`src/rtl/stepper_pkg.sv`:
```
// Shared definitions for the stepper move controller: step-mode and FSM
// encodings plus the 8-entry coil phase table (A..D on bits 3..0).
package stepper_pkg;

  typedef enum logic [1:0] {
    MODE_WAVE = 2'b00,
    MODE_FULL = 2'b01,
    MODE_HALF = 2'b10,
    MODE_RSVD = 2'b11
  } mode_e;

  typedef enum logic {
    ST_IDLE = 1'b0,
    ST_RUN  = 1'b1
  } state_e;

  // Entry i lives in bits [4*i +: 4]; entry 0 is the least significant nibble.
  localparam logic [31:0] PHASE_TABLE = {
    4'b1001,  // 7
    4'b0001,  // 6
    4'b0011,  // 5
    4'b0010,  // 4
    4'b0110,  // 3
    4'b0100,  // 2
    4'b1100,  // 1
    4'b1000   // 0
  };

  function automatic logic [3:0] phase_coils(input logic [2:0] idx);
    return PHASE_TABLE[{idx, 2'b00} +: 4];
  endfunction

endpackage

```
`src/rtl/stepper_tick_gen.sv`:
```
// Step-rate divider: counts clk cycles while enabled and raises tick on the
// cycle where the count reaches period-1, then wraps to zero.
module stepper_tick_gen #(
  parameter int DIV_W = 20
) (
  input  logic             clk,
  input  logic             rst,
  input  logic             en,
  input  logic             clr,
  input  logic [DIV_W-1:0] period,
  output logic             tick
);

  logic [DIV_W-1:0] cnt_q;
  logic [DIV_W-1:0] cnt_d;

  // period is always at least 1 here, so period-1 never underflows.
  assign tick = en && (cnt_q == (period - DIV_W'(1)));

  // Next count: clear on request, wrap on tick, otherwise count while enabled.
  always_comb begin
    cnt_d = cnt_q;
    if (clr) begin
      cnt_d = '0;
    end else if (en) begin
      if (tick) begin
        cnt_d = '0;
      end else begin
        cnt_d = cnt_q + DIV_W'(1);
      end
    end else begin
      cnt_d = '0;
    end
  end

  // Counter register with synchronous reset.
  always_ff @(posedge clk) begin
    if (rst) begin
      cnt_q <= '0;
    end else begin
      cnt_q <= cnt_d;
    end
  end

endmodule

```
`src/rtl/stepper_move_ctrl.sv`:
```
// Stepper motor move controller: accepts a move (direction, mode, step count,
// step period), sequences the coil phase table and tracks signed position.
// Optional build macro STEPPER_HOLD_EN keeps the last phase energised while
// idle (holding torque) once any move has been accepted since reset.
module stepper_move_ctrl
  import stepper_pkg::*;
#(
  parameter int DIV_W = 20,
  parameter int CNT_W = 16
) (
  input  logic             clk,
  input  logic             rst,
  input  logic             start,
  input  logic             stop,
  input  logic             direcc,
  input  logic [1:0]       mode,
  input  logic [CNT_W-1:0] steps,
  input  logic [DIV_W-1:0] period,
  output logic [3:0]       bobinasMotor,
  output logic             busy,
  output logic             done,
  output logic             err,
  output logic             ledDirecc,
  output logic [CNT_W-1:0] pos
);

  state_e           state_q,  state_d;
  logic [2:0]       idx_q,    idx_d;
  logic [CNT_W-1:0] pos_q,    pos_d;
  logic [CNT_W-1:0] rem_q,    rem_d;
  logic             dir_q,    dir_d;
  mode_e            mode_q,   mode_d;
  logic [DIV_W-1:0] period_q, period_d;
  logic [3:0]       coils_q,  coils_d;
  logic             done_q,   done_d;
  logic             err_q,    err_d;
  logic             led_q,    led_d;
  logic             moved_q,  moved_d;
  logic             clr_s;
  logic             tick_s;
  logic [2:0]       stride_s;

  stepper_tick_gen #(
    .DIV_W (DIV_W)
  ) u_tick (
    .clk    (clk),
    .rst    (rst),
    .en     (state_q == ST_RUN),
    .clr    (clr_s),
    .period (period_q),
    .tick   (tick_s)
  );

  // Phase stride per step: half stepping walks every entry, others skip one.
  always_comb begin
    if (mode_q == MODE_HALF) begin
      stride_s = 3'd1;
    end else begin
      stride_s = 3'd2;
    end
  end

  // Move sequencing: acceptance, stepping, stop/abort and completion.
  always_comb begin
    state_d  = state_q;
    idx_d    = idx_q;
    pos_d    = pos_q;
    rem_d    = rem_q;
    dir_d    = dir_q;
    mode_d   = mode_q;
    period_d = period_q;
    moved_d  = moved_q;
    led_d    = led_q;
    done_d   = 1'b0;
    err_d    = 1'b0;
    clr_s    = 1'b0;

    case (state_q)
      ST_IDLE: begin
        if (start) begin
          if (mode == MODE_RSVD) begin
            err_d = 1'b1;
          end else begin
            dir_d    = direcc;
            led_d    = direcc;
            mode_d   = mode_e'(mode);
            period_d = (period == '0) ? DIV_W'(1) : period;
            clr_s    = 1'b1;
            if (steps == '0) begin
              // Zero-length move completes at once and leaves the coils alone.
              done_d = 1'b1;
            end else begin
              rem_d   = steps;
              moved_d = 1'b1;
              state_d = ST_RUN;
              case (mode_e'(mode))
                MODE_WAVE: idx_d = {idx_q[2:1], 1'b0};
                MODE_FULL: idx_d = {idx_q[2:1], 1'b1};
                default:   idx_d = idx_q;
              endcase
            end
          end
        end else begin
          state_d = ST_IDLE;
        end
      end
      ST_RUN: begin
        if (stop) begin
          // Abort wins over a coinciding step; position and phase are kept.
          state_d = ST_IDLE;
        end else if (tick_s) begin
          if (dir_q) begin
            idx_d = idx_q + stride_s;
            pos_d = pos_q + CNT_W'(1);
          end else begin
            idx_d = idx_q - stride_s;
            pos_d = pos_q - CNT_W'(1);
          end
          rem_d = rem_q - CNT_W'(1);
          if (rem_q == CNT_W'(1)) begin
            state_d = ST_IDLE;
            done_d  = 1'b1;
          end else begin
            state_d = ST_RUN;
          end
        end else begin
          state_d = ST_RUN;
        end
      end
      default: begin
        state_d = ST_IDLE;
      end
    endcase
  end

  // Coil drive derived from next state so the output register lines up with it.
  always_comb begin
`ifdef STEPPER_HOLD_EN
    if ((state_d == ST_RUN) || moved_d) begin
      coils_d = phase_coils(idx_d);
    end else begin
      coils_d = 4'b0000;
    end
`else
    if (state_d == ST_RUN) begin
      coils_d = phase_coils(idx_d);
    end else begin
      coils_d = 4'b0000;
    end
`endif
  end

  // State and output registers with synchronous reset.
  always_ff @(posedge clk) begin
    if (rst) begin
      state_q  <= ST_IDLE;
      idx_q    <= 3'd0;
      pos_q    <= '0;
      rem_q    <= '0;
      dir_q    <= 1'b0;
      mode_q   <= MODE_WAVE;
      period_q <= DIV_W'(1);
      coils_q  <= 4'b0000;
      done_q   <= 1'b0;
      err_q    <= 1'b0;
      led_q    <= 1'b0;
      moved_q  <= 1'b0;
    end else begin
      state_q  <= state_d;
      idx_q    <= idx_d;
      pos_q    <= pos_d;
      rem_q    <= rem_d;
      dir_q    <= dir_d;
      mode_q   <= mode_d;
      period_q <= period_d;
      coils_q  <= coils_d;
      done_q   <= done_d;
      err_q    <= err_d;
      led_q    <= led_d;
      moved_q  <= moved_d;
    end
  end

  assign bobinasMotor = coils_q;
  assign busy         = (state_q == ST_RUN);
  assign done         = done_q;
  assign err          = err_q;
  assign ledDirecc    = led_q;
  assign pos          = pos_q;

endmodule
```
`config.mk`:
```
export PLATFORM = asap7
export DESIGN_NAME = stepper_move_ctrl
export DESIGN_NICKNAME = d
export VERILOG_FILES = /design/src/rtl/stepper_pkg.sv /design/src/rtl/stepper_tick_gen.sv /design/src/rtl/stepper_move_ctrl.sv
export SDC_FILE = /design/constraint.sdc
export NUM_CORES = 1
export LEC_CHECK = 0
export BUFFER_PORTS_ARGS = -buffer_cell BUFx4_ASAP7_75t_R
export CORE_ASPECT_RATIO = 0.5
export CORE_MARGIN = 1
export CORE_UTILIZATION = 47
export CORNER = BC
export CTS_CLUSTER_SIZE = 40
export DETAILED_ROUTE_END_ITERATION = 8
export PLACE_DENSITY = 0.79
export SLEW_MARGIN = 40
export SYNTH_ARGS = -nofsm -noshare
export SYNTH_HDL_FRONTEND = slang
export SYNTH_SLANG_ARGS = --single-unit
```
`constraint.sdc`:
```
# times in ps, capacitances in fF
create_clock -name clk -period 660 [get_ports clk]
set_input_delay 132 -clock clk [delete_from_list [all_inputs] [get_ports clk]]
set_output_delay 132 -clock clk [all_outputs]
set_load 1 [all_outputs]
```
Word-level counts from Yosys, hierarchy flattened --
Index checks and enable logic that the tools add are counted.
Storage, ports and cells: output and inout port bits 24, register bits after elaboration 85, input bits 43, word-level logic and storage cells 79
Cells by class: reductions and logical operators 10, $add $sub $neg 7, multiplexer cells 35, shift-type cells 1, bitwise operators 5, eq/ne operators 10
Operators by type and width (number):
- two-way mux 16 bit | 6
- case mux 16 bit (2 select lines) | 1
- variable part select 32 x 6 -> 4 bit, first input constant | 1
- subtractor 16 x 1 -> 16 bit, second input constant | 2
- adder 20 x 1 -> 20 bit, second input constant | 1
- == test 20 bit | 1
- logical NOT 20 bit | 1
- two-way mux 20 bit | 1
- subtractor 20 x 1 -> 20 bit, second input constant | 1
- two-way mux 1 bit | 19
- adder 16 x 1 -> 16 bit, second input constant | 1
- == test 16 x 1 -> 1 bit, second input constant | 1
- logical NOT 16 bit | 1
- two-way mux 3 bit | 3
- != test 2 bit, second input constant | 4
- case mux 1 bit (2 select lines) | 3
- case mux 3 bit (2 select lines) | 1
- AND reduction 3 bit | 2
- inverter 1 bit | 5
- AND reduction 5 bit | 1
- == test 2 bit, second input constant | 2
- OR reduction 4 bit | 1
- adder 3 x 2 -> 3 bit | 1
- OR reduction 3 bit | 1
- 7 further kinds | 7

Depth between registers and ports, before layout --
depth after elaboration 8, mapped depth 13, depth with buffers taken out 12

By module --
From an unflattened synthesis, not the netlist that was laid out.
Unflattened totals: cell total of the unflattened synthesis 670, area total of the unflattened synthesis 83.252 µm²
Modules (own cells, without submodules):
- stepper_move_ctrl | cells each 484, sequential area each 18.954 µm², instances 1, area each 58.072 µm²
- stepper_tick_gen | cells each 186, sequential area each 5.832 µm², instances 1, area each 25.180 µm²

Worst setup path before layout --
OpenSTA, ideal clock, no wires.
path kind reg2reg, from reg ledDirecc (netlist name), to reg pos_q[15] (netlist: pos[15]), data arrival time 321.7 ps, required time 645.0 ps, stages on the path, launching flop included 14, period minus slack after synthesis 336.7 ps, setup slack 323.3 ps, library setup time 15.0 ps, buffers on the path 1, path through DFFHQNx1 -> INVx1 -> BUFx2 -> FAx1 -> INVx1 -> FAx1 -> INVx1 -> OR4x1 -> OA31x2 -> OA21x2 -> OR5x1 -> AO21x1 -> XNOR2x1 -> AND2x2
RTL lines:
- end signal, assigned | RTL line stepper_move_ctrl.sv:171 | pos_q <= pos_d;
- end, declared | RTL line stepper_move_ctrl.sv:29 | logic [CNT_W-1:0] pos_q, pos_d;

==> impl_metrics.prom <==
# TYPE chip_impl_metric gauge
chip_impl_metric{name="postCtsSetupBuffers",unit=""} 0
chip_impl_info{name="synth_comb_area_leader",value="simple AND/OR/NAND/NOR gates"} 1
chip_impl_metric{name="vias",unit=""} 5825
chip_impl_metric{name="area.growth.synth_to_final",unit="%"} 10.39
chip_impl_metric{name="synth_simple_gate_area_frac",unit=""} 0.3075
chip_impl_metric{name="synth-seq-cells",unit=""} 85
chip_impl_metric{name="drive_gt1_frac",unit=""} 0.3704
chip_impl_info{name="class_of_the_tightest_hold_or_removal_check",value="register to register"} 1
chip_impl_metric{name="final_core_utilization",unit=""} 0.5273
chip_impl_info{name="synth.most_common_cell",value="DFFHQNx1_ASAP7_75t_R"} 1
chip_impl_metric{name="power.total",unit="W"} 0.0005029
chip_impl_metric{name="maxSlewHeadroom",unit=""} 0.4820
chip_impl_metric{name="detailed_route_vias_per_instance",unit=""} 7.840
chip_impl_metric{name="period_minus_slack",unit="ps"} 438.8
chip_impl_metric{name="irDropWorstVdd",unit="mV"} 2.158
chip_impl_metric{name="die_height",unit="um"} 11.30
chip_impl_metric{name="synth.top_cell.area_share",unit=""} 0.3052
chip_impl_metric{name="grt.total_usage",unit=""} 0.07943
chip_impl_metric{name="die_w",unit="um"} 20.59
chip_impl_metric{name="synthDistinctLibCells",unit=""} 41
chip_impl_metric{name="cts.reportedPaths.clkPinSlew",unit="ps"} 21
chip_impl_metric{name="final.period_utilization",unit=""} 0.6649
chip_impl_metric{name="critical_path_arrival",unit="ps"} 479
chip_impl_info{name="crit_path_end_kind",value="register"} 1
chip_impl_metric{name="sw_pwr",unit="W"} 0.0001375
chip_impl_metric{name="postSynth.asyncResetShare",unit=""} 0
chip_impl_metric{name="detailed_place.area",unit="um^2"} 87.10
chip_impl_metric{name="rows",unit=""} 34
chip_impl_metric{name="drt_pass1_iterations",unit=""} 4
chip_impl_metric{name="internal_power_contribution",unit="W"} 0.0003654
chip_impl_metric{name="synth_fp_nets",unit=""} 678
chip_impl_info{name="cts.root.buffer_cell",value="BUFx4_ASAP7_75t_R"} 1
chip_impl_metric{name="final_max_slew_viol_count",unit=""} 0
chip_impl_metric{name="share_clk_of_total_power",unit=""} 0.342
chip_impl_metric{name="synthesized_area_fraction_occupied_by_ao_oa_aoi_and_oai_cells",unit=""} 0.2180
chip_impl_metric{name="tns",unit="ps"} 0
chip_impl_metric{name="gpl.final_weighted_congestion",unit=""} 0.5818
chip_impl_metric{name="worst_clock_skew",unit="ps"} 4.180
chip_impl_info{name="worst-setup-path-type",value="register to register"} 1
chip_impl_metric{name="fin_worst_hold_slack",unit="ps"} 48.10
chip_impl_metric{name="htree_levels",unit=""} 3
chip_impl_metric{name="maximum_number_of_pins_on_one_net_before_global_route_repair",unit=""} 47
chip_impl_metric{name="postCtsResizedCells",unit=""} 0
chip_impl_metric{name="leakagePower",unit="nW"} 60.44
chip_impl_metric{name="power.switching_fraction",unit=""} 0.2733
chip_impl_metric{name="cts_num_sinks",unit=""} 85
chip_impl_metric{name="cts_buffers",unit=""} 9
chip_impl_metric{name="yosys.area_share.adder",unit=""} 0.01005
chip_impl_info{name="tritoncts",value="built"} 1
chip_impl_metric{name="synth_cells",unit=""} 631
chip_impl_metric{name="grt_overflow_total",unit=""} 0
chip_impl_metric{name="routed_wirelength",unit="um"} 1519
chip_impl_metric{name="io_pins",unit=""} 67
chip_impl_metric{name="synthXorXnorAreaFrac",unit=""} 0.09731
chip_impl_metric{name="sequentialPowerShare",unit=""} 0.430
chip_impl_info{name="run_status",value="finished, final reports clean"} 1
chip_impl_info{name="netlist_top_cells_count",value="85 x DFFHQNx1_ASAP7_75t_R, 61 x NAND2x1_ASAP7_75t_R, 46 x INVx1_ASAP7_75t_R, 45 x AO21x1_ASAP7_75t_R, 44 x AND3x1_ASAP7_75t_R"} 1
chip_impl_metric{name="floorplan.initialDensity",unit=""} 0.4776
chip_impl_metric{name="first_iter_violations",unit=""} 165
chip_impl_metric{name="fillerInstances",unit=""} 852
chip_impl_info{name="unrepaired_setup_endpoints_after_global_routing",value="no"} 1
chip_impl_metric{name="ys_seq_area_frac",unit=""} 0.3052
chip_impl_metric{name="port_buffers",unit=""} 66
chip_impl_metric{name="finalSetupViolCount",unit=""} 0
chip_impl_info{name="worstSetupStartpointType",value="register"} 1
chip_impl_metric{name="synth.cell_area",unit="um^2"} 81.21
chip_impl_metric{name="clockBufferDepth",unit=""} 2
chip_impl_metric{name="core",unit="um^2"} 170.0
chip_impl_metric{name="synth.avg_cell_area",unit="um^2"} 0.1287
chip_impl_metric{name="vias_in_the_first_global_route",unit=""} 5316
chip_impl_metric{name="final_net_count",unit=""} 717
chip_impl_metric{name="post-dp-hpwl",unit="um"} 1130
chip_impl_metric{name="synth_warnings",unit=""} 1
chip_impl_info{name="synth-main-ff-cell",value="DFFHQNx1_ASAP7_75t_R"} 1
chip_impl_metric{name="fin_area",unit="um^2"} 89.65
chip_impl_metric{name="residual_drc_count",unit=""} 0
chip_impl_metric{name="final_antenna_net_count",unit=""} 0
chip_impl_metric{name="maxClockFrequency",unit="MHz"} 2279
chip_impl_metric{name="num_antenna_cells",unit=""} 0
chip_impl_metric{name="power-per-cell-area",unit="nW/um^2"} 5609
chip_impl_metric{name="detail_route.wl_per_cell",unit="um"} 2.044
chip_impl_metric{name="grt_first_pass_wirelength",unit="um"} 2442
chip_impl_metric{name="hold_buffers",unit=""} 0
chip_impl_metric{name="finalHoldViolCount",unit=""} 0
chip_impl_metric{name="p_comb_frac",unit=""} 0.228
chip_impl_metric{name="worst_slew_pin_slew",unit="ps"} 165.8
chip_impl_info{name="synth.area.top_cells",value="DFFHQNx1_ASAP7_75t_R 31%, NAND2x1_ASAP7_75t_R 6.6%, XNOR2x2_ASAP7_75t_R 5.5%"} 1
chip_impl_metric{name="required",unit="ps"} 701
chip_impl_metric{name="floorplan.die_area",unit="um^2"} 232.6
chip_impl_info{name="synth_area_leader_cell",value="DFFHQNx1_ASAP7_75t_R"} 1
chip_impl_metric{name="clk_latency",unit="ps"} 50
chip_impl_metric{name="crit_path_max_fanout",unit=""} 21
chip_impl_metric{name="timing.max_cap.violations",unit=""} 0
## through the flow
step	setup slack [ps]	cells
floorplan	323.3	631
global placement	229.8	727
detailed placement	225.6	727
CTS	225.1	743
global route	206.2	743
finish	221.2	743
## routing by layer
layer,global-route usage,routed length [um],vias to the layer above
M7,0,0,-
M5,0.01695,40,0
M3,0.1541,722,309
M1,-,-,2312
M4,0.02094,120,55
M6,0,0,0
M2,0.1932,635,3149
## worst paths after layout
check | startpoint | endpoint | slack (ps) | cells past startpoint
max | ledDirecc | pos[15] | 221 | 12
min | rem_q[15] | rem_q[15] | 48 | 2
max reg2reg | ledDirecc | pos[15] | 221 | 12
min reg2reg | rem_q[15] | rem_q[15] | 48 | 2
## sequential cells by signal, summed over array words and instances, names as in the netlist
| name | cells |
|---|---|
| rem_q | 16 |
| busy | 1 |
| pos | 16 |
| period_q | 20 |
| err | 1 |
| idx_q | 3 |
| u_tick.cnt_q | 20 |
| ledDirecc | 1 |
| bobinasMotor | 4 |
| done | 1 |
| mode_q | 2 |
## cell usage in the layout, fill, tap and decap left out, types with 4 or more instances in the layout
master / n
XNOR2x2_ASAP7_75t_R: 28
FAx1_ASAP7_75t_R: 4
AOI21x1_ASAP7_75t_R: 16
AO21x1_ASAP7_75t_R: 45
AND5x1_ASAP7_75t_R: 12
OAI21x1_ASAP7_75t_R: 11
NAND3x1_ASAP7_75t_R: 9
INVx1_ASAP7_75t_R: 45
OR5x1_ASAP7_75t_R: 15
OA21x2_ASAP7_75t_R: 19
AOI211x1_ASAP7_75t_R: 6
NOR2x1_ASAP7_75t_R: 10
AND4x1_ASAP7_75t_R: 17
BUFx4_ASAP7_75t_R: 75
OR2x2_ASAP7_75t_R: 18
AND3x1_ASAP7_75t_R: 44
XOR2x2_ASAP7_75t_R: 18
OR4x1_ASAP7_75t_R: 11
OR3x1_ASAP7_75t_R: 16
AND2x2_ASAP7_75t_R: 29
OA211x2_ASAP7_75t_R: 32
NAND2x1_ASAP7_75t_R: 61
AO22x1_ASAP7_75t_R: 6
DFFHQNx1_ASAP7_75t_R: 85
## power by group through the flow
stage / Combinational (W) / Clock (W) / Sequential, W
final: 0.000115 / 0.000172 / 0.000216
after global routing: 0.000119 / 0.000178 / 0.000217
after CTS: 0.000114 / 0.000172 / 0.000216
after detailed placement: 0.000114 / 0 / 0.000224
after global placement: 0.000113 / 0 / 0.000224
after floorplan: 0.000101 / 0 / 0.000220
## cell families after synthesis
| kind of cell | count (synthesis) |
|---|---|
| AND/OR/NAND/NOR | 255 |
| AO/OA/AOI/OAI | 152 |
| buffers and inverters | 86 |
| flip-flops | 85 |
| XOR/XNOR | 49 |
| adder cells (fa/ha/maj) | 4 |
## area by class of cell
class / instances / area [um^2] / area share
multi-input combinational: 460 / 51.39 / 0.5733
tap: 68 / 1.983 / 0.02212
clock buffer: 14 / 2.377 / 0.02651
inverter: 46 / 2.027 / 0.02261
clock inverter: 2 / 0.1750 / 0.001952
sequential: 85 / 24.79 / 0.2765
timing repair buffer: 68 / 6.911 / 0.07709
## worst max-delay path, stage by stage, from the launching register on
cell,delay (ps)
DFFHQNx1_ASAP7_75t_R,86
INVx1_ASAP7_75t_R,83
FAx1_ASAP7_75t_R,32
INVx1_ASAP7_75t_R,25
FAx1_ASAP7_75t_R,42
INVx1_ASAP7_75t_R,11
OR4x1_ASAP7_75t_R,30
OA31x2_ASAP7_75t_R,20
OA21x2_ASAP7_75t_R,19
OR5x1_ASAP7_75t_R,33
AO21x1_ASAP7_75t_R,19
XNOR2x1_ASAP7_75t_R,9
AND2x2_ASAP7_75t_R,15
(Power assumes the default switching activity.)
